This design was run with modified .lib files in place of the original ASAP7 PDK's. Gate delays, capacitances and power were changed (see the excerpt below), so these are not the results of the original ASAP7. The PDK's .lef, .gds and wire RC files are unchanged.

--- src/rtl/acc_ctrl_pkg.sv ---
// acc_ctrl_pkg: shared opcode, accumulator-select, ALU and FSM encodings for the accumulator sequencer
package acc_ctrl_pkg;
  localparam logic [3:0] OP_NOP  = 4'h0;
  localparam logic [3:0] OP_LDI  = 4'h1;
  localparam logic [3:0] OP_LDR  = 4'h2;
  localparam logic [3:0] OP_STR  = 4'h3;
  localparam logic [3:0] OP_ADD  = 4'h4;
  localparam logic [3:0] OP_SUB  = 4'h5;
  localparam logic [3:0] OP_AND  = 4'h6;
  localparam logic [3:0] OP_OR   = 4'h7;
  localparam logic [3:0] OP_XOR  = 4'h8;
  localparam logic [3:0] OP_JMP  = 4'h9;
  localparam logic [3:0] OP_JZ   = 4'hA;
  localparam logic [3:0] OP_JN   = 4'hB;
  localparam logic [3:0] OP_HALT = 4'hF;
  localparam logic [1:0] SEL_IMM = 2'b00;
  localparam logic [1:0] SEL_REG = 2'b01;
  localparam logic [1:0] SEL_ALU = 2'b10;
  localparam logic [2:0] ALU_ADD = 3'd0;
  localparam logic [2:0] ALU_SUB = 3'd1;
  localparam logic [2:0] ALU_AND = 3'd2;
  localparam logic [2:0] ALU_OR  = 3'd3;
  localparam logic [2:0] ALU_XOR = 3'd4;
  localparam logic [1:0] NC_FETCH = 2'd0;
  localparam logic [1:0] NC_OPRD  = 2'd1;
  localparam logic [1:0] NC_EXEC  = 2'd2;
  localparam logic [1:0] NC_HALT  = 2'd3;
  typedef logic [2:0] state_t;
  localparam state_t S_IDLE   = 3'd0;
  localparam state_t S_FETCH  = 3'd1;
  localparam state_t S_DECODE = 3'd2;
  localparam state_t S_OPRD   = 3'd3;
  localparam state_t S_EXEC   = 3'd4;
  localparam state_t S_HALT   = 3'd5;
endpackage

--- src/rtl/acc_ctrl_decode.sv ---
// acc_ctrl_decode: combinational opcode classifier (next-state class, alu_op, branch, legality)
// ACC_CTRL_ILLEGAL_TRAP_EN: illegal opcodes route DECODE to HALT instead of back to FETCH
module acc_ctrl_decode
  import acc_ctrl_pkg::*;
(
  input  logic [3:0] opcode,
  output logic [1:0] nxt_cls,
  output logic [2:0] alu_op,
  output logic       is_branch,
  output logic       is_legal
);
`ifdef ACC_CTRL_ILLEGAL_TRAP_EN
  localparam logic [1:0] ILL_CLS = NC_HALT;
`else
  localparam logic [1:0] ILL_CLS = NC_FETCH;
`endif
  logic is_alu, is_mem;
  always_comb begin
    is_alu    = opcode >= OP_ADD && opcode <= OP_XOR;
    is_mem    = opcode == OP_LDI || opcode == OP_LDR || opcode == OP_STR;
    is_branch = opcode == OP_JMP || opcode == OP_JZ || opcode == OP_JN;
    is_legal  = !(opcode > OP_JN && opcode < OP_HALT);
    alu_op    = opcode == OP_SUB ? ALU_SUB :
                opcode == OP_AND ? ALU_AND :
                opcode == OP_OR  ? ALU_OR  :
                opcode == OP_XOR ? ALU_XOR : ALU_ADD;
    nxt_cls   = opcode == OP_HALT      ? NC_HALT  :
                is_alu                 ? NC_OPRD  :
                (is_mem || is_branch)  ? NC_EXEC  :
                (opcode == OP_NOP)     ? NC_FETCH : ILL_CLS;
  end
endmodule

--- src/rtl/acc_ctrl_seq.sv ---
// acc_ctrl_seq: multi-cycle fetch/decode/execute sequencer for the 8-bit accumulator CPU
// ACC_CTRL_ILLEGAL_TRAP_EN (resolved in acc_ctrl_decode) makes illegal opcodes halt the core
module acc_ctrl_seq
  import acc_ctrl_pkg::*;
#(
  parameter int PC_W = 8,
  parameter int NREG = 4
) (
  input  logic                    clk,
  input  logic                    clb,
  output logic                    instr_req,
  output logic [PC_W-1:0]         instr_addr,
  input  logic                    instr_ack,
  input  logic [7:0]              instr_in,
  input  logic                    acc_zero,
  input  logic                    acc_neg,
  output logic                    load_acc,
  output logic [1:0]              sel_acc,
  output logic [3:0]              immediate,
  output logic [$clog2(NREG)-1:0] reg_addr,
  output logic                    reg_we,
  output logic [2:0]              alu_op,
  output logic                    halted,
  output logic                    illegal
);
  localparam int RW = $clog2(NREG);
  state_t          state_q, state_d;
  logic [PC_W-1:0] pc_q, pc_d;
  logic [7:0]      ir_q, ir_d;
  logic [3:0]      op, immediate_q, immediate_d;
  logic [1:0]      nxt_cls, sel_acc_q, sel_acc_d;
  logic [2:0]      dec_alu, alu_op_q, alu_op_d;
  logic [RW-1:0]   reg_addr_q, reg_addr_d;
  logic            is_branch, is_legal, is_alu, taken, in_op, in_ex;
  logic            instr_req_q, instr_req_d, load_acc_q, load_acc_d, reg_we_q, reg_we_d;
  logic            halted_q, halted_d, illegal_q, illegal_d;

  assign ir_d = (state_q == S_FETCH && instr_ack) ? instr_in : ir_q;
  assign op   = ir_d[7:4];

  acc_ctrl_decode u_decode (
    .opcode    (op),
    .nxt_cls   (nxt_cls),
    .alu_op    (dec_alu),
    .is_branch (is_branch),
    .is_legal  (is_legal)
  );

  assign taken = is_branch && (op == OP_JMP || (op == OP_JZ && acc_zero) || (op == OP_JN && acc_neg));

  always_comb begin
    state_d   = state_q;
    pc_d      = pc_q;
    illegal_d = illegal_q;
    case (state_q)
      S_IDLE:   state_d = S_FETCH;
      S_FETCH:  if (instr_ack) begin
        state_d = S_DECODE;
        pc_d    = pc_q + PC_W'(1);
      end
      S_DECODE: begin
        state_d   = nxt_cls == NC_OPRD ? S_OPRD :
                    nxt_cls == NC_EXEC ? S_EXEC :
                    nxt_cls == NC_HALT ? S_HALT : S_FETCH;
        illegal_d = illegal_q | ~is_legal;
      end
      S_OPRD:   state_d = S_EXEC;
      S_EXEC: begin
        state_d = S_FETCH;
        pc_d    = taken ? pc_q + {{(PC_W-4){ir_q[3]}}, ir_q[3:0]} : pc_q;
      end
      default:  state_d = S_HALT;
    endcase
  end

  // Outputs are registered from the next state so they line up with the state they describe
  always_comb begin
    in_op       = state_d == S_DECODE || state_d == S_OPRD || state_d == S_EXEC;
    in_ex       = state_d == S_EXEC;
    is_alu      = nxt_cls == NC_OPRD;
    instr_req_d = state_d == S_FETCH;
    reg_addr_d  = in_op ? ir_d[RW-1:0] : '0;
    alu_op_d    = in_op ? dec_alu : ALU_ADD;
    load_acc_d  = in_ex && (op == OP_LDI || op == OP_LDR || is_alu);
    sel_acc_d   = !in_ex ? SEL_IMM : op == OP_LDR ? SEL_REG : is_alu ? SEL_ALU : SEL_IMM;
    immediate_d = (in_ex && op == OP_LDI) ? ir_d[3:0] : 4'h0;
    reg_we_d    = in_ex && op == OP_STR;
    halted_d    = state_d == S_HALT;
  end

  always_ff @(posedge clk or negedge clb) begin
    if (!clb) begin
      state_q     <= S_IDLE;
      pc_q        <= '0;
      ir_q        <= '0;
      instr_req_q <= 1'b0;
      load_acc_q  <= 1'b0;
      sel_acc_q   <= SEL_IMM;
      immediate_q <= '0;
      reg_addr_q  <= '0;
      reg_we_q    <= 1'b0;
      alu_op_q    <= ALU_ADD;
      halted_q    <= 1'b0;
      illegal_q   <= 1'b0;
    end else begin
      state_q     <= state_d;
      pc_q        <= pc_d;
      ir_q        <= ir_d;
      instr_req_q <= instr_req_d;
      load_acc_q  <= load_acc_d;
      sel_acc_q   <= sel_acc_d;
      immediate_q <= immediate_d;
      reg_addr_q  <= reg_addr_d;
      reg_we_q    <= reg_we_d;
      alu_op_q    <= alu_op_d;
      halted_q    <= halted_d;
      illegal_q   <= illegal_d;
    end
  end

  assign instr_req  = instr_req_q;
  assign instr_addr = pc_q;
  assign load_acc   = load_acc_q;
  assign sel_acc    = sel_acc_q;
  assign immediate  = immediate_q;
  assign reg_addr   = reg_addr_q;
  assign reg_we     = reg_we_q;
  assign alu_op     = alu_op_q;
  assign halted     = halted_q;
  assign illegal    = illegal_q;
endmodule
--- config.mk ---
export PLATFORM = asap7
export DESIGN_NAME = acc_ctrl_seq
export DESIGN_NICKNAME = d
export VERILOG_FILES = /design/src/rtl/acc_ctrl_pkg.sv /design/src/rtl/acc_ctrl_decode.sv /design/src/rtl/acc_ctrl_seq.sv
export SDC_FILE = /design/constraint.sdc
export NUM_CORES = 1
export LEC_CHECK = 0
export ABC_AREA = 0
export ABC_CLOCK_PERIOD_IN_PS = 870
export BUFFER_PORTS_ARGS = -buffer_cell BUFx2_ASAP7_75t_R
export CAP_MARGIN = 20
export CORE_MARGIN = 2
export CORE_UTILIZATION = 47
export CORNER = TC
export CTS_CLUSTER_DIAMETER = 40
export CTS_CLUSTER_SIZE = 24
export DETAILED_ROUTE_END_ITERATION = 10
export GPL_TIMING_DRIVEN = 0
export HOLD_SLACK_MARGIN = 5.0
export PLACE_DENSITY = 0.7
export SYNTH_ARGS = -nofsm -noshare
export SYNTH_HDL_FRONTEND = slang
export SYNTH_SLANG_ARGS = --single-unit
export TC_NLDM_LIB_FILES = /design/modified/asap7sc7p5t_AO_RVT_TT_nldm_211120.lib /design/modified/asap7sc7p5t_INVBUF_RVT_TT_nldm_220122.lib /design/modified/asap7sc7p5t_OA_RVT_TT_nldm_211120.lib /design/modified/asap7sc7p5t_SIMPLE_RVT_TT_nldm_211120.lib /design/modified/asap7sc7p5t_SEQ_RVT_TT_nldm_220123.lib
--- constraint.sdc ---
# times in ps, capacitances in fF
create_clock -name clk -period 870 [get_ports clk]
set_clock_uncertainty 5 [all_clocks]
set_input_delay 0 -clock clk [delete_from_list [all_inputs] [get_ports clk]]
set_output_delay 0 -clock clk [all_outputs]
set_load 1 [all_outputs]
--- asap7_excerpts/config.mk ---
# From asap7/config.mk (excerpt)
# The design's config.mk overrides what is set with ?=.
export DONT_USE_CELLS          = *x1p*_ASAP7* *xp*_ASAP7*
export DONT_USE_CELLS          += SDF* ICG*
export IO_PLACER_H             ?= M4
export IO_PLACER_V             ?= M5
export PLACE_DENSITY ?= 0.60
export MIN_ROUTING_LAYER       ?= M2
export MIN_CLK_ROUTING_LAYER   ?= M4
export MAX_ROUTING_LAYER       ?= M7
--- asap7_excerpts/tech.lef ---
# From asap7/lef/asap7_tech_1x_201209.lef (excerpt)
LAYER M1
  TYPE ROUTING ;
  DIRECTION VERTICAL ;
  PITCH 0.036 ;
  WIDTH 0.018 ;
END M1
LAYER M2
  TYPE ROUTING ;
  DIRECTION HORIZONTAL ;
  WIDTH 0.018 ;
  PITCH 0.045 0.036 ;
END M2
LAYER M3
  TYPE ROUTING ;
  DIRECTION VERTICAL ;
  PITCH 0.036 ;
  WIDTH 0.018 ;
END M3
LAYER M4
  TYPE ROUTING ;
  DIRECTION HORIZONTAL ;
  PITCH 0.048 ;
  WIDTH 0.024 ;
END M4
LAYER M5
  TYPE ROUTING ;
  DIRECTION VERTICAL ;
  PITCH 0.048 ;
  WIDTH 0.024 ;
END M5
LAYER M6
  TYPE ROUTING ;
  DIRECTION HORIZONTAL ;
  PITCH 0.064 ;
  WIDTH 0.032 ;
END M6
LAYER M7
  TYPE ROUTING ;
  DIRECTION VERTICAL ;
  PITCH 0.064 ;
  WIDTH 0.032 ;
  TYPE ROUTING ;
  DIRECTION VERTICAL ;
END M7
# From asap7/lef/asap7sc7p5t_28_R_1x_220121a.lef (excerpt)
SITE asap7sc7p5t
  CLASS CORE ;
  SIZE 0.054 BY 0.270 ;
END asap7sc7p5t
--- asap7_excerpts/setRC.tcl ---
# From asap7/setRC.tcl (excerpt)
# Resistance in kohm and capacitance in fF, per um of wire. Final timing uses extracted values instead.
set_layer_rc -layer M2 -resistance 4.62311E-02 -capacitance 1.84542E-01
set_layer_rc -layer M3 -resistance 3.63251E-02 -capacitance 1.53955E-01
set_layer_rc -layer M4 -resistance 2.03083E-02 -capacitance 1.89434E-01
set_layer_rc -layer M5 -resistance 1.93005E-02 -capacitance 1.71593E-01
set_layer_rc -layer M6 -resistance 1.18619E-02 -capacitance 1.76146E-01
set_layer_rc -layer M7 -resistance 1.25311E-02 -capacitance 1.47030E-01
set_wire_rc -signal -resistance 3.23151E-02 -capacitance 1.73323E-01
set_wire_rc -clock -resistance 5.13971E-02 -capacitance 1.44549E-01
--- asap7_excerpts/modified/cells.lib ---
/* modified .lib (not the original values) */
/* An excerpt, not the whole library; the values are the modified ones that the flow read. It holds,
   for a selection of cell families, the type with the most instances after synthesis of the first
   run. It also covers part of the worst setup path after layout of the first run. Delay tables are
   given for some arcs of that path, cut to the rows and columns near its slews and loads. Where
   several tables fit an arc's edges, the slowest sets its delay; tables that set no delay on this
   path are left out. Further tables are examples, with their first few index points only. Units and
   nominal conditions, the same in each file, are given once. Other cells, attributes and tables are
   omitted. */
/* /design/modified/asap7sc7p5t_AO_RVT_TT_nldm_211120.lib (modified) */
library (asap7sc7p5t_AO_RVT_TT_nldm_211120) {
  delay_model : table_lookup;
  capacitive_load_unit (1,ff);
  leakage_power_unit : "1pW";
  time_unit : "1ps";
  voltage_unit : "1V";
  nom_voltage : 0.7;
  lu_table_template (delay_template_7x7_x1) {
    variable_1 : input_net_transition;
    variable_2 : total_output_net_capacitance;
  }
  cell (AO21x1_ASAP7_75t_R) {
    area : 0.08748;
    leakage_power () {
      value : 111.626;
    }
    pin (Y) {
      direction : output;
      function : "(A1 * A2) + (B)";
      timing () {
        related_pin : "A2";
        timing_sense : positive_unate;
        timing_type : combinational;
        cell_fall (delay_template_7x7_x1) {
          index_1 ("40, 80");
          index_2 ("1.44, 2.88");
          values ( \
            "30.7889, 36.08", \
            "37.6138, 42.9759" \
          );
        }
      }
    }
    pin (A1) {
      direction : input;
      capacitance : 0.561585;
    }
    pin (A2) {
      direction : input;
      capacitance : 0.57572;
    }
    pin (B) {
      direction : input;
      capacitance : 0.576444;
    }
  }
}
/* /design/modified/asap7sc7p5t_INVBUF_RVT_TT_nldm_220122.lib (modified) */
library (asap7sc7p5t_INVBUF_RVT_TT_nldm_211120) {
  lu_table_template (delay_template_7x7_x1) {
    variable_1 : input_net_transition;
    variable_2 : total_output_net_capacitance;
  }
  power_lut_template (power_template_7x7_x1) {
    variable_1 : input_transition_time;
    variable_2 : total_output_net_capacitance;
  }
  cell (BUFx2_ASAP7_75t_R) {
    area : 0.0729;
    leakage_power () {
      value : 154.161;
    }
    pin (Y) {
      direction : output;
      function : "A";
      timing () {
        related_pin : "A";
        timing_sense : positive_unate;
        timing_type : combinational;
        cell_fall (delay_template_7x7_x1) {
          index_1 ("5, 10, 20, 40");
          index_2 ("5.76, 11.52");
          values ( \
            "26.5127, 36.0941", \
            "28.2032, 37.7851", \
            "31.6953, 41.3782", \
            "38.3186, 47.9392" \
          );
        }
      }
    }
    pin (A) {
      direction : input;
      capacitance : 0.496879;
    }
  }
  cell (INVx1_ASAP7_75t_R) {
    area : 0.04374;
    leakage_power () {
      value : 35.2996;
    }
    pin (Y) {
      direction : output;
      function : "!A";
      timing () {
        related_pin : "A";
        timing_sense : negative_unate;
        timing_type : combinational;
        cell_rise (delay_template_7x7_x1) {
          index_1 ("10, 20, 40");
          index_2 ("0.72, 1.44");
          values ( \
            "10.8742, 14.5199", \
            "14.4915, 19.0857", \
            "19.6124, 25.8732" \
          );
        }
      }
      internal_power () {
        related_pin : "A";
        rise_power (power_template_7x7_x1) {
          index_1 ("5, 10, 20");
          index_2 ("0.72, 1.44");
          values ( \
            "0.0838874, 0.0860823", \
            "0.0802035, 0.0822742", \
            "0.0789118, 0.0802208" \
          );
        }
      }
    }
    pin (A) {
      direction : input;
      capacitance : 0.694319;
    }
  }
}
/* /design/modified/asap7sc7p5t_OA_RVT_TT_nldm_211120.lib (modified) */
library (asap7sc7p5t_OA_RVT_TT_nldm_211120) {
  lu_table_template (delay_template_7x7_x1) {
    variable_1 : input_net_transition;
    variable_2 : total_output_net_capacitance;
  }
  power_lut_template (power_template_7x7_x1) {
    variable_1 : input_transition_time;
    variable_2 : total_output_net_capacitance;
  }
  cell (OA21x2_ASAP7_75t_R) {
    area : 0.10206;
    leakage_power () {
      value : 156.483;
    }
    pin (Y) {
      direction : output;
      function : "(A1 * B) + (A2 * B)";
      timing () {
        related_pin : "A2";
        timing_sense : positive_unate;
        timing_type : combinational;
        cell_rise (delay_template_7x7_x1) {
          index_1 ("10, 20");
          index_2 ("1.44, 2.88, 5.76");
          values ( \
            "22.1785, 25.889, 32.3126", \
            "25.3323, 29.0768, 35.4941" \
          );
        }
      }
      internal_power () {
        related_pin : "B";
        when : "(!A1 * A2)";
        rise_power (power_template_7x7_x1) {
          index_1 ("5, 10");
          index_2 ("1.44, 2.88");
          values ( \
            "0.156185, 0.163733", \
            "0.152855, 0.160175" \
          );
        }
      }
    }
    pin (A1) {
      direction : input;
      capacitance : 0.488122;
    }
    pin (A2) {
      direction : input;
      capacitance : 0.514704;
    }
    pin (B) {
      direction : input;
      capacitance : 0.503936;
    }
  }
}
/* /design/modified/asap7sc7p5t_SIMPLE_RVT_TT_nldm_211120.lib (modified) */
library (asap7sc7p5t_SIMPLE_RVT_TT_nldm_211120) {
  lu_table_template (delay_template_7x7_x1) {
    variable_1 : input_net_transition;
    variable_2 : total_output_net_capacitance;
  }
  cell (AND2x2_ASAP7_75t_R) {
    area : 0.08748;
    leakage_power () {
      value : 169.258;
    }
    pin (Y) {
      direction : output;
      function : "(A * B)";
      timing () {
        related_pin : "A";
        timing_sense : positive_unate;
        timing_type : combinational;
        cell_rise (delay_template_7x7_x1) {
          index_1 ("5, 10");
          index_2 ("1.44, 2.88, 5.76");
          values ( \
            "25.3119, 29.9793, 38.0887", \
            "26.8897, 31.5431, 39.6836" \
          );
        }
      }
    }
    pin (A) {
      direction : input;
      capacitance : 0.565491;
    }
    pin (B) {
      direction : input;
      capacitance : 0.615797;
    }
  }
  cell (FAx1_ASAP7_75t_R) {
    area : 0.20412;
    leakage_power () {
      value : 220.677;
    }
    pin (CON) {
      direction : output;
      function : "(!A * !B) + (!A * !CI) + (!B * !CI)";
      timing () {
        related_pin : "CI";
        timing_sense : negative_unate;
        timing_type : combinational;
        when : "(!A * B)";
        cell_rise (delay_template_7x7_x1) {
          index_1 ("5, 10, 20, 40");
          index_2 ("1.44, 2.88, 5.76");
          values ( \
            "27.5254, 40.4313, 65.9956", \
            "29.2417, 42.1582, 67.9624", \
            "32.7506, 45.6494, 71.4081", \
            "40.2098, 53.1147, 78.7107" \
          );
        }
      }
    }
    pin (SN) {
      direction : output;
      function : "(A * B * !CI) + (A * !B * CI) + (!A * B * CI) + (!A * !B * !CI)";
    }
    pin (A) {
      direction : input;
      capacitance : 2.101;
    }
    pin (B) {
      direction : input;
      capacitance : 2.29622;
    }
    pin (CI) {
      direction : input;
      capacitance : 1.71863;
    }
  }
  cell (NAND2x1_ASAP7_75t_R) {
    area : 0.08748;
    leakage_power () {
      value : 52.9166;
    }
    pin (Y) {
      direction : output;
      function : "(!A) + (!B)";
      timing () {
        related_pin : "B";
        timing_sense : negative_unate;
        timing_type : combinational;
        cell_rise (delay_template_7x7_x1) {
          index_1 ("20, 40, 80");
          index_2 ("2.88, 5.76");
          values ( \
            "35.5629, 53.6161", \
            "46.9213, 65.6514", \
            "63.877, 87.7355" \
          );
        }
      }
    }
    pin (A) {
      direction : input;
      capacitance : 0.960478;
    }
    pin (B) {
      direction : input;
      capacitance : 0.960621;
    }
  }
  cell (NOR2x1_ASAP7_75t_R) {
    area : 0.08748;
    leakage_power () {
      value : 87.8072;
    }
    pin (Y) {
      direction : output;
      function : "(!A * !B)";
      timing () {
        related_pin : "B";
        timing_sense : negative_unate;
        timing_type : combinational;
        cell_fall (delay_template_7x7_x1) {
          index_1 ("20, 40, 80");
          index_2 ("0.72, 1.44, 2.88, 5.76");
          values ( \
            "15.0699, 19.136, 25.6284, 37.7957", \
            "19.709, 25.251, 33.8035, 46.948", \
            "26.043, 33.489, 45.2847, 62.8264" \
          );
        }
      }
    }
    pin (A) {
      direction : input;
      capacitance : 1.04141;
    }
    pin (B) {
      direction : input;
      capacitance : 1.05787;
    }
  }
  cell (OR4x1_ASAP7_75t_R) {
    area : 0.10206;
    leakage_power () {
      value : 87.0504;
    }
    pin (Y) {
      direction : output;
      function : "(A) + (B) + (C) + (D)";
      timing () {
        related_pin : "C";
        timing_sense : positive_unate;
        timing_type : combinational;
        cell_fall (delay_template_7x7_x1) {
          index_1 ("20, 40, 80, 160");
          index_2 ("0.72, 1.44");
          values ( \
            "63.2508, 69.87", \
            "69.5012, 76.0992", \
            "79.2256, 86.1182", \
            "93.6344, 100.848" \
          );
        }
      }
    }
    pin (A) {
      direction : input;
      capacitance : 0.602137;
    }
    pin (B) {
      direction : input;
      capacitance : 0.557374;
    }
    pin (C) {
      direction : input;
      capacitance : 0.553255;
    }
    pin (D) {
      direction : input;
      capacitance : 0.572904;
    }
  }
  cell (TIEHIx1_ASAP7_75t_R) {
    area : 0.04374;
    leakage_power () {
      value : 0.491026;
    }
    pin (H) {
      direction : output;
      function : "1";
    }
  }
  cell (XNOR2x2_ASAP7_75t_R) {
    area : 0.16038;
    leakage_power () {
      value : 170.307;
    }
    pin (Y) {
      direction : output;
      function : "(A * B) + (!A * !B)";
      timing () {
        related_pin : "B";
        timing_sense : negative_unate;
        timing_type : combinational;
        when : "!A";
        cell_fall (delay_template_7x7_x1) {
          index_1 ("10, 20");
          index_2 ("1.44, 2.88");
          values ( \
            "39.8867, 43.9416", \
            "42.8268, 46.909" \
          );
        }
      }
    }
    pin (A) {
      direction : input;
      capacitance : 0.933749;
    }
    pin (B) {
      direction : input;
      capacitance : 0.902734;
    }
  }
}
/* /design/modified/asap7sc7p5t_SEQ_RVT_TT_nldm_220123.lib (modified) */
library (asap7sc7p5t_SEQ_RVT_TT_nldm_220123) {
  lu_table_template (delay_template_7x7) {
    variable_1 : input_net_transition;
    variable_2 : total_output_net_capacitance;
  }
  power_lut_template (passive_power_template_7x1) {
    variable_1 : input_transition_time;
  }
  cell (DFFASRHQNx1_ASAP7_75t_R) {
    area : 0.37908;
    leakage_power () {
      value : 251.043;
    }
    pin (QN) {
      direction : output;
      function : "IQN";
      timing () {
        related_pin : "CLK";
        timing_sense : non_unate;
        timing_type : rising_edge;
        cell_fall (delay_template_7x7) {
          index_1 ("20, 40, 80");
          index_2 ("0.72, 1.44, 2.88");
          values ( \
            "55.0898, 60.6882, 69.414", \
            "60.5215, 66.1266, 74.8549", \
            "68.3924, 74.0161, 82.7469" \
          );
        }
      }
    }
    pin (CLK) {
      direction : input;
      capacitance : 0.50456;
      internal_power () {
        when : "(!D * !RESETN * !SETN * !QN)";
        rise_power (passive_power_template_7x1) {
          index_1 ("5, 10");
          values ( \
            "0.213611, 0.211286" \
          );
        }
      }
    }
    pin (D) {
      direction : input;
      capacitance : 0.61223;
    }
    pin (RESETN) {
      direction : input;
      capacitance : 0.806371;
    }
    pin (SETN) {
      direction : input;
      capacitance : 1.1766;
    }
    ff (IQN,IQNN) {
      clear : "!SETN";
      clocked_on : "CLK";
      next_state : "!D";
      preset : "!RESETN";
    }
  }
}
(results with the modified .lib)
**Word level (Yosys, flattened, before mapping)**

Cells that the tools add are included.

- Input bits: 13
- Output and inout bits: 24
- Word-level logic and storage cells: 89
- Register bits after elaboration: 35

- Eq/ne operators: 25
- Add/subtract/negate cells: 2
- Magnitude comparators: 4
- Multiplexer cells: 22
- Bitwise gates (word level): 1
- Reduce and logical (&&, ||, !) cells: 23

Operators with widths:

| kind | number |
|---|---|
| 3-bit 2-to-1 mux | 9 |
| 8-bit 2-to-1 mux | 3 |
| 4-bit equality test, second input constant | 5 |
| 8-bit one-hot mux with 2 select lines | 1 |
| 2-bit 2-to-1 mux | 7 |
| 3-bit by 2-bit equality test with 1-bit output, second input constant | 4 |
| 4-bit by 3-bit equality test with 1-bit output, second input constant | 3 |
| 3-bit one-hot mux with 4 select lines | 1 |
| 1-bit logical OR | 10 |
| 3-bit equality test, second input constant | 3 |
| 1-bit logical AND | 9 |
| 8-bit by 1-bit adder with 8-bit output, second input constant | 1 |
| 8-bit adder | 1 |
| 4-bit by 2-bit equality test with 1-bit output, second input constant | 2 |
| 3-bit by 1-bit equality test with 1-bit output, second input constant | 2 |
| 2-bit equality test, second input constant | 2 |
| 4-bit by 1-bit equality test with 1-bit output, second input constant | 1 |
| 4-bit by 3-bit greater-or-equal comparator with 1-bit output, second input constant | 1 |
| 4-bit > comparator, second input constant | 1 |
| 4-bit less-or-equal comparator, second input constant | 1 |
| 4-bit < comparator, second input constant | 1 |
| 4-bit 2-to-1 mux | 1 |
| 2-bit inequality test, second input constant | 2 |
| 3-bit logical NOT | 1 |
| 5 further kinds | 5 |

**Depth between registers and ports, before layout**

Gate-level depths: netlist of the first run.

- Word-level depth: 19
- Gate-level depth with buffers: 10
- Mapped depth without buffers: 9

**Cells and area by module**

Synthesis of the first run repeated with hierarchy kept, for this count alone.

- Cell total of the unflattened synthesis: 214
- Area total of the unflattened synthesis: 29.729 µm²

Modules (own cells, without submodules):

| module | cells each | area each (µm²) | times used | seq. area each (µm²) |
|---|---|---|---|---|
| acc_ctrl_seq | 200 | 28.416 | 1 | 13.268 |
| acc_ctrl_decode | 14 | 1.312 | 1 | 0.000 |

**Worst setup path before layout of the first run**

No wires, ideal clock.

- Path kind: register to register
- Start point: register state_q[0]
- End point: register pc_q[5], in the netlist instr_addr[5]
- Library setup time: 8.4 ps
- Clock period less this slack: 469.3 ps
- Arrival: 455.9 ps
- Slack: 400.7 ps
- Data required time: 856.6 ps
- Cell stages (with the launch flop): 10
- Path buffers: 1
- Path through: DFFASRHQNx1 -> BUFx2 -> NAND2x1 -> OR3x1 -> FAx1 -> FAx1 -> OR4x1 -> INVx1 -> OA21x2 -> XNOR2x2

- Longest elaborated chain between the ends: 10
- Elaborated cells on any way between the ends: 19
- Classes of those cells: eq/ne (7); mux (2); reduce/logical (10)

Ends and longest elaborated chain:

| what | RTL line | source |
|---|---|---|
| from (decl) | acc_ctrl_seq.sv:27 | `state_t state_q, state_d;` |
| from (signal assigned) | acc_ctrl_seq.sv:106 | `state_q <= state_d;` |
| 3-bit by 1-bit equality test with 1-bit output | acc_ctrl_seq.sv:38, acc_ctrl_seq.sv:55 |  |
| 1-bit logical AND | acc_ctrl_seq.sv:38 | `assign ir_d = (state_q == S_FETCH && instr_ack) ? instr_in : ir_q;` |
| 8-bit 2-to-1 mux | acc_ctrl_seq.sv:38 |  |
| 4-bit equality test | acc_ctrl_decode.sv:21, acc_ctrl_seq.sv:49 |  |
| 1-bit logical AND | acc_ctrl_seq.sv:49 | `assign taken = is_branch && (op == OP_JMP \|\| (op == OP_JZ && acc_zero) \|\| (op == OP_JN && acc_neg));` |
| 1-bit logical OR (2 in a row) | acc_ctrl_seq.sv:49 |  |
| 1-bit logical AND | acc_ctrl_seq.sv:49 |  |
| 2-bit inequality test (no source line) | n/a |  |
| 3-bit AND reduction (no source line) | n/a |  |
| to (signal assigned) | acc_ctrl_seq.sv:107 | `pc_q <= pc_d;` |
| to (decl) | acc_ctrl_seq.sv:28 | `logic [PC_W-1:0] pc_q, pc_d;` |

Several ways; a longest one is shown, not always the timed one.
A chain may end at the register's enable or synchronous reset.

**Worst setup path in the final report of the first run**

Same ends and word-level chain as after synthesis.

**The excerpt's cells in the synthesized netlist of the first run**

Instances and area:

| library cell | number | area of all instances (µm²) |
|---|---|---|
| INVx1 | 38 | 1.662 |
| DFFASRHQNx1 | 35 | 13.268 |
| NAND2x1 | 13 | 1.137 |
| OA21x2 | 12 | 1.225 |
| AND2x2 | 11 | 0.962 |
| BUFx2 | 10 | 0.729 |
| AO21x1 | 8 | 0.700 |
| XNOR2x2 | 7 | 1.123 |
| OR4x1 | 6 | 0.612 |
| NOR2x1 | 6 | 0.525 |
| FAx1 | 2 | 0.408 |
| TIEHIx1 | 1 | 0.044 |
| types not in the excerpt (23) | 67 | 7.815 |
| total | 216 | 30.210 |

**Slew, load and delay along the final worst setup path of the first run**

Loads are pin plus wire capacitance. Wire resistance can move a delay away from a plain table lookup.

- Path kind: register to register
- Launch clock arrival: 51.5 ps

Arcs:

| library cell | pins | edges | wire delay to the input (ps) | slew at the input (ps) | load (fF) | arc delay (ps) |
|---|---|---|---|---|---|---|
| DFFASRHQNx1 | CLK to QN | rise to fall | 0.0 | 35.4 | 0.57 | 58.1 |
| BUFx2 | A to Y | fall to fall | 0.0 | 18.6 | 8.89 | 35.7 |
| NAND2x1 | B to Y | fall to rise | 0.6 | 36.5 | 3.86 | 51.2 |
| NOR2x1 | B to Y | rise to fall | 0.2 | 66.7 | 2.65 | 39.6 |
| AO21x1 | A2 to Y | fall to fall | 0.2 | 43.6 | 1.89 | 33.0 |
| FAx1 | CI to CON | fall to rise | 0.2 | 18.3 | 4.01 | 54.9 |
| FAx1 | CI to CON | rise to fall | 0.5 | 102.1 | 3.35 | 65.1 |
| OR4x1 | C to Y | fall to fall | 0.3 | 80.0 | 0.83 | 80.3 |
| INVx1 | A to Y | fall to rise | 0.1 | 25.5 | 0.54 | 14.7 |
| OA21x2 | A2 to Y | rise to rise | 0.0 | 15.4 | 1.03 | 22.8 |
| XNOR2x2 | B to Y | rise to fall | 0.1 | 11.0 | 0.76 | 38.2 |

- Arrival: 547.3 ps
- Data required time: 915.2 ps
- Slack: 367.9 ps

(results with the modified .lib)
==> results of run 1 <==
[power breakdown]
| part | leakage, nW | internal, mW | switching (mW) |
|---|---|---|---|
| clock network | 0.698 | 0.00736 | 0.0184 |
| registers | 5.17 | 0.0554 | 0.00986 |
| logic | 18.5 | 0.0714 | 0.0909 |
[stage by stage]
step | setup slack (ps) | cells | utilization (%)
6_report | 368 | 362 | 60.2
5_1_grt | 350 | 362 | 60.2
4_1_cts | 368 | 360 | 60.0
3_5_place_dp | 373 | 343 | 57.8
3_3_place_gp | 375 | 343 | 57.8
2_1_floorplan | 401 | 250 | -
[cells in the mapped netlist, types with 6 or more instances]
cell type    count
NOR2x1           6
AND3x1          11
OA211x2          6
AO21x1           8
DFFASRHQNx1     35
OR4x1            6
AND4x1           9
INVx1           38
OA21x2          12
BUFx2           10
OR3x1            6
NAND2x1         13
XNOR2x2          7
AND2x2          11
[worst min-delay path by stage]
stage	from	end	cells past startpoint
floorplan	clb	alu_op[0]	0
global placement	clb	instr_addr[7]	1
detailed placement	clb	instr_addr[7]	1
CTS	instr_in[2]	ir_q[2]	4
global route	instr_in[7]	alu_op[2]	4
finish	instr_in[7]	alu_op[2]	4
[sequential cells by signal, indices dropped and copies added, names as in the netlist]
name        cells
reg_addr        2
state_q         3
ir_q            8
instr_req       1
alu_op          3
load_acc        1
reg_we          1
illegal         1
sel_acc         2
immediate       4
halted          1
instr_addr      8
[kinds of logic after synthesis]
logic type	share of synthesized area, %
xor+xnor	3.72
compound gates	15.3
buf+inv	12.1
fa+ha+maj	2.22
other cells	0.145
flops	43.9
simple gates	22.5
[repair_timing]
| action | 4_1_cts | 5_1_grt |
|---|---|---|
| setup buffers | 0 | 0 |
| hold buffers | 9 | 2 |
| endpoints found under the hold margin | 43 | 2 |
[layout make-up]
| class | instances | area (um2) |
|---|---|---|
| clock buffer | 6 | 0.481 |
| multi-input combinational | 121 | 13.2 |
| inverter | 43 | 2.00 |
| clock inverter | 2 | 0.190 |
| buffer | 16 | 1.66 |
| tie | 35 | 1.53 |
| tap | 58 | 1.69 |
| timing repair buffer | 46 | 3.35 |
| sequential | 35 | 13.3 |
| fill | 347 | 24.7 |
[routing by layer]
| layer | vias to the layer above | global-route usage [%] |
|---|---|---|
| M3 | 85 | 9.88 |
| M7 | - | 0 |
| M4 | 26 | 2.05 |
| M5 | 0 | 1.30 |
| M2 | 1194 | 9.35 |
| M1 | 841 | - |
| M6 | 0 | 0 |
[cells in the final DEF (no fill, tap or decap), types with 8 or more instances in the layout]
master / netlist / layout
INVx1: 38 / 38
NAND2x1: 13 / 13
AND4x1: 9 / 9
AND3x1: 11 / 11
OA21x2: 12 / 12
AO21x1: 8 / 8
BUFx2: 10 / 61
TIEHIx1: 1 / 35
DFFASRHQNx1: 35 / 35
AND2x2: 11 / 11
[worst max-delay path, delay by kind of cell, from the launching register on]
kind | cells | cell delay (ps)
adders and majority gates | 2 | 120
buffers and inverters | 2 | 50
and+or+nand+nor | 3 | 171
xor gates and xnor gates | 1 | 38
DFF | 1 | 58
AOI/OAI and AO/OA | 2 | 56
==> impl_metrics.csv, run 1 <==
group,metric,value,unit
outcome,status,"completed",
yosys,yosys.area.top_type,"DFFASRHQNx1",
finish,final_layout_size_suffix_gt1_share,41.1,%
worst_setup_path,cp-endpoint,"instr_addr[5]",
die,die_area,144,um2
die,core_area,62.2,um2
cts,cts_tree,"done",
drt,remaining_drc_errors,0,
yosys,synth_top_area_share,43.9,%
worst_setup_path,crit_chain,"BUFx2 -> NAND2x1 -> NOR2x1 -> AO21x1 -> FAx1 -> FAx1 -> OR4x1 -> INVx1 -> OA21x2 -> XNOR2x2",
yosys,synth_cells,216,
worst_setup_path,startpoint_type,"flip-flop",
global_routing,grt_pass1_vias,1979,
yosys,ys_types,35,
cts,clk_latency,53,ps
power_and_ir_drop,ir_drop,1.53,mV
place,gp_congestion,0.535,
cts,clkSinkCount,35,
power_and_ir_drop,finalPower,0.253,mW
timing,finalMaxSlewViolations,0,
yosys,synthArstFlopShare,100,%
place,portBuffers,35,
global_routing,grt_pass1_wl,893,um
place,dpl_cell_area,35.9,um2
worst_hold_path,hold_class,"in2reg",
worst_setup_path,crit_type,"reg2reg",
drt,vias,2146,
worst_setup_path,required,915,ps
worst_setup_path,worstRegToRegCells,10,
drt,first_pass_iters,3,
timing,setup_viol,0,
yosys,yosysWarnings,1,
timing,relSlewSlack,49.5,%
global_routing,track_usage,4.66,%
drt,routedWlPerCell,1.55,um
die,io_pins,37,
worst_setup_path,crit_path_end_kind,"flip-flop",
yosys,synth_ff_type,"DFFASRHQNx1",
drt,wl_m3,285,um
yosys,synth_seq_cells,35,
finish,synthToLayoutAreaGrowth,23.8,%
run,cap_viol_max_count,0,
yosys,ys_seq_area_share,43.9,%
worst_setup_path,slowest_delay,80,ps
finish,postLayoutCellArea,37.4,um2
power_and_ir_drop,p_leak,24.4,nW
timing,final.period_utilization,57.7,%
finish,antenna_cells,0,
drt,wirelength_m2,212,um
worst_setup_path,reg2reg_slack,368,ps
worst_setup_path,arrival,547,ps
die,rows,29,
worst_setup_path,timing.rr.end,"instr_addr[5]",
global_routing,overflow,0,
cts,cts_resized,0,
drt,wirelength,560,um
die,die_x,12.0,um
yosys,syn_area,30.2,um2
timing,hold_viol,0,
worst_setup_path,startpoint,"state_q[0]",
cts,clockRootBuffer,"BUFx2",
timing,rsz0062_at_grt,"false",
worst_setup_path,r2r-start,"state_q[0]",
drt,antenna_left,0,
place,dp_hpwl,433,um
timing,max_freq,1.99,GHz
power_and_ir_drop,power.density,6770,mW/mm2
worst_setup_path,crit_top_cell,"FAx1",
worst_setup_path,critPathSlowestCell,"OR4x1",
drt,top_layer,"M5",
worst_setup_path,crit_fanout,10,
cts,clkTransAtPathRegs,35,ps
timing,hold_slack,9.60,ps
die,initial_utilization,48.6,%
cts,cts_buffers,5,
global_routing,grt_start_max_net_pins,36,
drt,first_iter_violations,39,
yosys,synth_area_leaders,"DFFASRHQNx1 (44%), INVx1 (5.5%), OA21x2 (4.1%)",
yosys,syn-mean-instance-area,0.140,um2
timing,period_needed,502,ps
finish,final_nets,318,
timing,fin_tns_setup,0,ps
drt,viasPerCell,5.93,
die,fp.dieH,12.0,um
cts,cts_htree_levels,2,
drt,m4_length,43,um
cts,clockBufferDepth,2,
timing,worst_pin_slew,161,ps
Power figures use the tool's default switching activity.
==> inputs of run 2 (changes only) <==
ABC_AREA = 1   (was 0)
ABC_CLOCK_PERIOD_IN_PS = 480   (was 870)
clock period = 480 ps   (was 870 ps; I/O delays follow)
(results with the modified .lib)
==> run 2 against run 1 <==
- count of clock-buffer cells in the layout rose by 1
- fmax rose by 13%
- via count fell by 4.8%
- critical path depth rose by 1
- final area rose by 2.1%
- die area rose by 0.22%
==> impl_metrics.csv, run 2 <==
group,metric,value,unit
outcome,status,"completed",
place,portBuffers,36,
worst_setup_path,crit_chain,"NOR2x1 -> NAND2x2 -> OAI21x1 -> INVx3 -> OAI21x1 -> INVx1 -> NAND2x1 -> AOI21x1 -> BUFx6f -> NOR2x1 -> AOI21x1",
timing,final.period_utilization,92.6,%
worst_setup_path,reg2reg_slack,36,ps
worst_hold_path,holdCritStartpoint,"instr_in[7]",
finish,postLayoutCellArea,38.2,um2
drt,first_iter_violations,88,
finish,final_layout_size_suffix_gt1_share,35.2,%
drt,antenna_left,0,
yosys,yosysWarnings,1,
timing,relSlewSlack,49.4,%
power_and_ir_drop,power.share.sequential,44.5,%
place,dp_cells,340,
yosys,synth_area_leaders,"DFFASRHQNx1 (44%), OAI21x1 (6.5%), INVx1 (6.3%)",
worst_setup_path,startpoint,"state_q[0]",
cts,clockBufferDepth,2,
timing,rsz0062_at_grt,"false",
yosys,synthArstFlopShare,100,%
timing,hold_viol,0,
die,die_area,145,um2
timing,fin_tns_setup,0,ps
finish,fin_cells,368,
power_and_ir_drop,power.density,2520,mW/mm2
cts,clkSinkCount,35,
timing,worst_pin_slew,162,ps
worst_setup_path,critPathSlowestCell,"DFFASRHQNx1",
run,cap_viol_max_count,0,
worst_setup_path,critPathTopFamily,"simple AND/OR/NAND/NOR gates",
power_and_ir_drop,combPwrFrac,9.4,%
worst_setup_path,worstRegToRegCells,11,
die,io_pins,37,
worst_setup_path,crit_path_end_kind,"flip-flop",
global_routing,track_usage,4.88,%
die,rows,29,
yosys,synth_cells,212,
finish,layout_common_cells,"BUFx2 (64), INVx1 (44), DFFASRHQNx1 (35), TIEHIx1 (35), NAND2x1 (20)",
cts,clockRootBuffer,"BUFx2",
worst_setup_path,crit_buf_inv,3,
worst_setup_path,crit_fanout,10,
die,die_x,12.0,um
power_and_ir_drop,power_switching,0.0355,mW
worst_setup_path,arrival,474,ps
finish,final_common_cell,"BUFx2",
drt,routedWlPerCell,1.46,um
global_routing,grt_pass1_wl,938,um
timing,setup_viol,0,
finish,synthToLayoutAreaGrowth,26.0,%
cts,cts_hold_buf,20,
place,dpl_cell_area,36.1,um2
finish,final_nets,324,
yosys,ys_seq_area_share,43.8,%
drt,vias,2043,
die,core_area,62.2,um2
finish,fillers,348,
worst_hold_path,whs_path_depth,4,
yosys,syn-mean-instance-area,0.143,um2
yosys,synth_top_area_share,43.8,%
power_and_ir_drop,swShare,36.9,%
drt,wirelength,536,um
place,gp_congestion,0.506,
yosys,ys_types,29,
place,dp_hpwl,425,um
yosys,synth_ff_type,"DFFASRHQNx1",
power_and_ir_drop,ir_drop,0.738,mV
cts,cts_buffers,5,
worst_setup_path,r2r-start,"state_q[0]",
cts,clk_latency,52,ps
power_and_ir_drop,power_frac_clock,46.2,%
drt,viasPerCell,5.55,
power_and_ir_drop,finalPower,0.0963,mW
timing,max_freq,2.25,GHz
drt,first_pass_iters,2,
worst_setup_path,required,509,ps
global_routing,overflow,0,
timing,finalMaxSlewViolations,0,
yosys,syn_area,30.3,um2
yosys,yosys.area.top_type,"DFFASRHQNx1",
yosys,synth.top_cells.by_count,"INVx1 (44), DFFASRHQNx1 (35), NAND2x1 (20)",
worst_setup_path,startpoint_type,"flip-flop",
finish,antenna_cells,0,
timing,hold_slack,6.55,ps
yosys,yosysMostFrequentCell,"INVx1",
cts,clkTransAtPathRegs,33,ps
timing,period_needed,444,ps
cts,cts_resized,0,
cts,cts_tree,"done",
cts,cts_setup_buffers,0,
worst_hold_path,hold_class,"in2reg",
power_and_ir_drop,p_leak,29.5,nW
global_routing,grt_start_max_net_pins,36,
worst_setup_path,crit_type,"reg2reg",
power_and_ir_drop,internal_power,0.0607,mW
global_routing,grt_pass1_vias,2011,
cts,cts_htree_levels,2,
drt,remaining_drc_errors,0,
die,fp.dieH,12.0,um
die,initial_utilization,48.8,%
yosys,synth_seq_cells,35,
worst_setup_path,cp.depth,11,
worst_setup_path,slowest_delay,80,ps
-- run 2: changes by cell type in the layout (fill, tap and decap cells not counted), moves of 7 or more --
| cell | delta |
|---|---|
| AND2x2 | -9 |
| AND3x1 | -7 |
| AND4x1 | -9 |
| NAND2x1 | +7 |
| NOR2x1 | +12 |
| OAI21x1 | +17 |
| XOR2x2 | +10 |
-- run 2: stage by stage --
stage | utilization [%] | setup slack [ps]
after floorplan | - | 67.6
after global placement | 58.1 | 40.5
after detailed placement | 58.1 | 37.0
after CTS | 61.5 | 36.7
after global routing | 61.5 | 13.4
final | 61.5 | 35.5
-- run 2: worst paths after layout --
path,end
worst max-delay path,instr_addr[1]
worst min-delay path,ir_q[7]
min in group asynchronous,reg_addr[1]
worst max register to register,instr_addr[1]
worst min register to register,illegal
max in group asynchronous,ir_q[5]
-- run 2: kinds of logic (layout without fill, tap and decap cells) --
family,count (synthesis),count (layout),share of synthesized area [%]
and+or+nand+nor,60,60,20.4
other,1,35,0.144
buffers and inverters,54,118,9.62
DFF,35,35,43.8
xor gates and xnor gates,11,11,5.82
AOI/OAI and AO/OA,48,48,18.5
adders and majority gates,3,3,1.78
-- run 2: power by group through the flow --
| stage | Combinational [mW] | Sequential, mW | Clock, mW |
|---|---|---|---|
| 6_report | 0.00902 | 0.0428 | 0.0445 |
| 2_1_floorplan | 0.00326 | 0.0444 | 0 |
| 4_1_cts | 0.00900 | 0.0428 | 0.0456 |
| 3_5_place_dp | 0.00686 | 0.0444 | 0 |
| 5_1_grt | 0.00981 | 0.0428 | 0.0479 |
| 3_3_place_gp | 0.00684 | 0.0444 | 0 |
-- run 2: final cells by class --
class                           instances  area, um2  area share, %
Multi-Input combinational cell        122       14.1           36.9
Sequential cell                        35       13.3           34.7
Timing Repair Buffer                   56       4.08           10.7
Inverter                               48       2.26           5.92
Tap cell                               58       1.69           4.43
Tie cell                               35       1.53           4.01
Buffer                                  6      0.656           1.72
Clock buffer                            7      0.569           1.49
Clock inverter                          1     0.0583          0.153
-- run 2: worst min-delay path, cell delays in order --
cell	delay, ps
BUFx2	15
BUFx2	19
NOR2x1	23
NOR2x2	23
-- run 2: layer usage --
metal | routed length [um] | track usage [%]
M4 | 30 | 1.65
M2 | 207 | 9.90
M5 | 22 | 1.66
M6 | 0 | 0
M3 | 275 | 10.4
M7 | 0 | 0
==> inputs of run 3 (changes only) <==
CTS_BUF_LIST = BUFx4_ASAP7_75t_R   (was unset)
(results with the modified .lib)
==> run 3 against run 2 <==
- sequential share of layout area shrank 0.066 points
- sequential cell count is the same
- via count is 0.69% higher
- critical path depth stayed put
- routed wire length is the same
- hold slack worse by 0.71 ps
- worst setup slack improved by 4.1 ps
- die area unchanged
- sequential power about the same
- cell count is 0.27% lower
- critical path type unchanged
- critical endpoint unchanged
==> impl_metrics.csv, run 3 (synthesis results as in run 2) <==
group,metric,value,unit
worst_setup_path,startpoint_type,"flip-flop",
die,die_x,12.0,um
power_and_ir_drop,power.density,2700,mW/mm2
drt,viasPerCell,5.60,
worst_setup_path,required,513,ps
drt,routedWlPerCell,1.46,um
timing,final.period_utilization,91.7,%
timing,relSlewSlack,49.5,%
finish,antenna_cells,0,
power_and_ir_drop,power.share.sequential,41.7,%
die,die_area,145,um2
timing,fin_tns_setup,0,ps
place,portBuffers,36,
outcome,status,"completed",
cts,clk_latency,55,ps
worst_setup_path,crit_buf_inv,3,
timing,setup_viol,0,
cts,cts_htree_levels,2,
drt,antenna_left,0,
cts,clockRootBuffer,"BUFx4",
power_and_ir_drop,combPwrFrac,8.6,%
finish,final_nets,323,
worst_setup_path,crit_chain,"NOR2x1 -> NAND2x2 -> OAI21x1 -> INVx3 -> OAI21x1 -> INVx1 -> NAND2x1 -> AOI21x1 -> BUFx6f -> NOR2x1 -> AOI21x1",
cts,clockBufferDepth,2,
global_routing,top_usage_layer,"M3",
timing,rsz0062_at_grt,"false",
timing,max_freq,2.27,GHz
die,core_area,62.2,um2
global_routing,grt_pass1_vias,2009,
drt,first_pass_iters,2,
cts,cts_tree,"done",
timing,hold_viol,0,
power_and_ir_drop,p_leak,29.7,nW
die,rows,29,
global_routing,track_usage,4.91,%
global_routing,grt_use_m2,10.0,%
place,post-place-ws,37.0,ps
global_routing,grt_start_max_net_pins,36,
place,dp_hpwl,425,um
finish,layout_common_cells,"BUFx2 (58), INVx1 (44), DFFASRHQNx1 (35), TIEHIx1 (35), NAND2x1 (20)",
worst_setup_path,critPathTopFamily,"simple AND/OR/NAND/NOR gates",
global_routing,grt_pass1_wl,937,um
worst_setup_path,slowest_delay,77,ps
worst_hold_path,hold_class,"in2reg",
power_and_ir_drop,swShare,34.6,%
die,io_pins,37,
cts,clkTransAtPathRegs,23,ps
power_and_ir_drop,ir_drop,0.813,mV
finish,synthToLayoutAreaGrowth,26.3,%
finish,final_common_cell,"BUFx2",
drt,vias,2057,
global_routing,m3_usage,10.3,%
power_and_ir_drop,power_switching,0.0357,mW
drt,first_iter_violations,44,
timing,period_needed,440,ps
worst_setup_path,arrival,474,ps
timing,finalMaxSlewViolations,0,
drt,wirelength,536,um
timing,worst_pin_slew,162,ps
cts,cts_buffers,5,
die,fp.dieH,12.0,um
power_and_ir_drop,internal_power,0.0675,mW
place,gp_congestion,0.506,
worst_setup_path,crit_fanout,10,
worst_setup_path,crit_type,"reg2reg",
drt,remaining_drc_errors,0,
timing,setup_ws,39.7,ps
worst_setup_path,critPathSlowestCell,"DFFASRHQNx1",
cts,clkSinkCount,35,
run,cap_viol_max_count,0,
global_routing,overflow,0,
power_and_ir_drop,power_frac_clock,49.7,%
worst_setup_path,crit_path_end_kind,"flip-flop",
finish,final_layout_size_suffix_gt1_share,35.0,%
global_routing,grt_use_m4,1.65,%
die,initial_utilization,48.8,%
-- run 3: cell types whose count changed in the layout (fill, tap and decap cells not counted) --
cell   previous run  this run
BUFx4             2         7
BUFx2            64        58
-- run 3: worst paths after layout --
check                            start       endpoint  slack (ps)  cells after the start
min                        instr_in[6]        ir_q[6]           6                      5
max reg2reg                 state_q[0]  instr_addr[1]          40                     11
max in group asynchronous          clb        ir_q[4]         421                      4
min in group asynchronous          clb  instr_addr[1]          14                      4
max                         state_q[0]  instr_addr[1]          40                     11
min reg2reg                    illegal        illegal          65                      2
-- run 3: area by class of cell --
type                       instances  area [um2]
clock buffer                       7       0.714
buffer                             6       0.656
sequential                        35        13.3
inverter                          48        2.26
clock inverter                     1      0.0583
multi-input combinational        122        14.1
fill                             344        23.9
tap                               58        1.69
tie                               35        1.53
timing repair buffer              55        4.01
-- run 3: per-stage QoR --
| stage | util (%) | power [mW] | cells | area (um2) | hold WS, ps |
|---|---|---|---|---|---|
| floorplan | - | 0.0477 | 246 | 31.8 | -25.3 |
| global placement | 58.1 | 0.0513 | 340 | 36.1 | 32.8 |
| detailed placement | 58.1 | 0.0513 | 340 | 36.1 | 33.2 |
| CTS | 61.6 | 0.104 | 367 | 38.3 | 5.97 |
| global route | 61.6 | 0.108 | 367 | 38.3 | 7.56 |
| finish | 61.6 | 0.103 | 367 | 38.3 | 5.83 |
-- run 3: what timing repair did --
action                                  CTS  global route
endpoints found under the hold margin    49             0
resized for setup                         0             0
hold buffers                             19             0
endpoints found under the setup margin    0             0
setup buffers                             0             0
-- run 3: worst register-to-register path, stage by stage, from the launching register on --
cell         delay (ps)
DFFASRHQNx1          77
NOR2x1               44
NAND2x2              49
OAI21x1              31
INVx3                26
OAI21x1              20
INVx1                28
NAND2x1              24
AOI21x1              44
BUFx6f               39
NOR2x1               21
AOI21x1              16
-- run 3: layer usage --
metal  routed length [um]  share of wire [%]
M7                      0                  0
M6                      0                  0
M2                    204                 38
M5                     24                4.5
M3                    277                 52
M4                     29                5.4
-- run 3: power groups by stage --
stage	clock [mW]	combinational, mW	sequential (mW)
after floorplan	0	0.00326	0.0444
after global placement	0	0.00684	0.0444
after detailed placement	0	0.00686	0.0444
after CTS	0.0524	0.00888	0.0430
after global routing	0.0552	0.00969	0.0430
final	0.0513	0.00892	0.0430
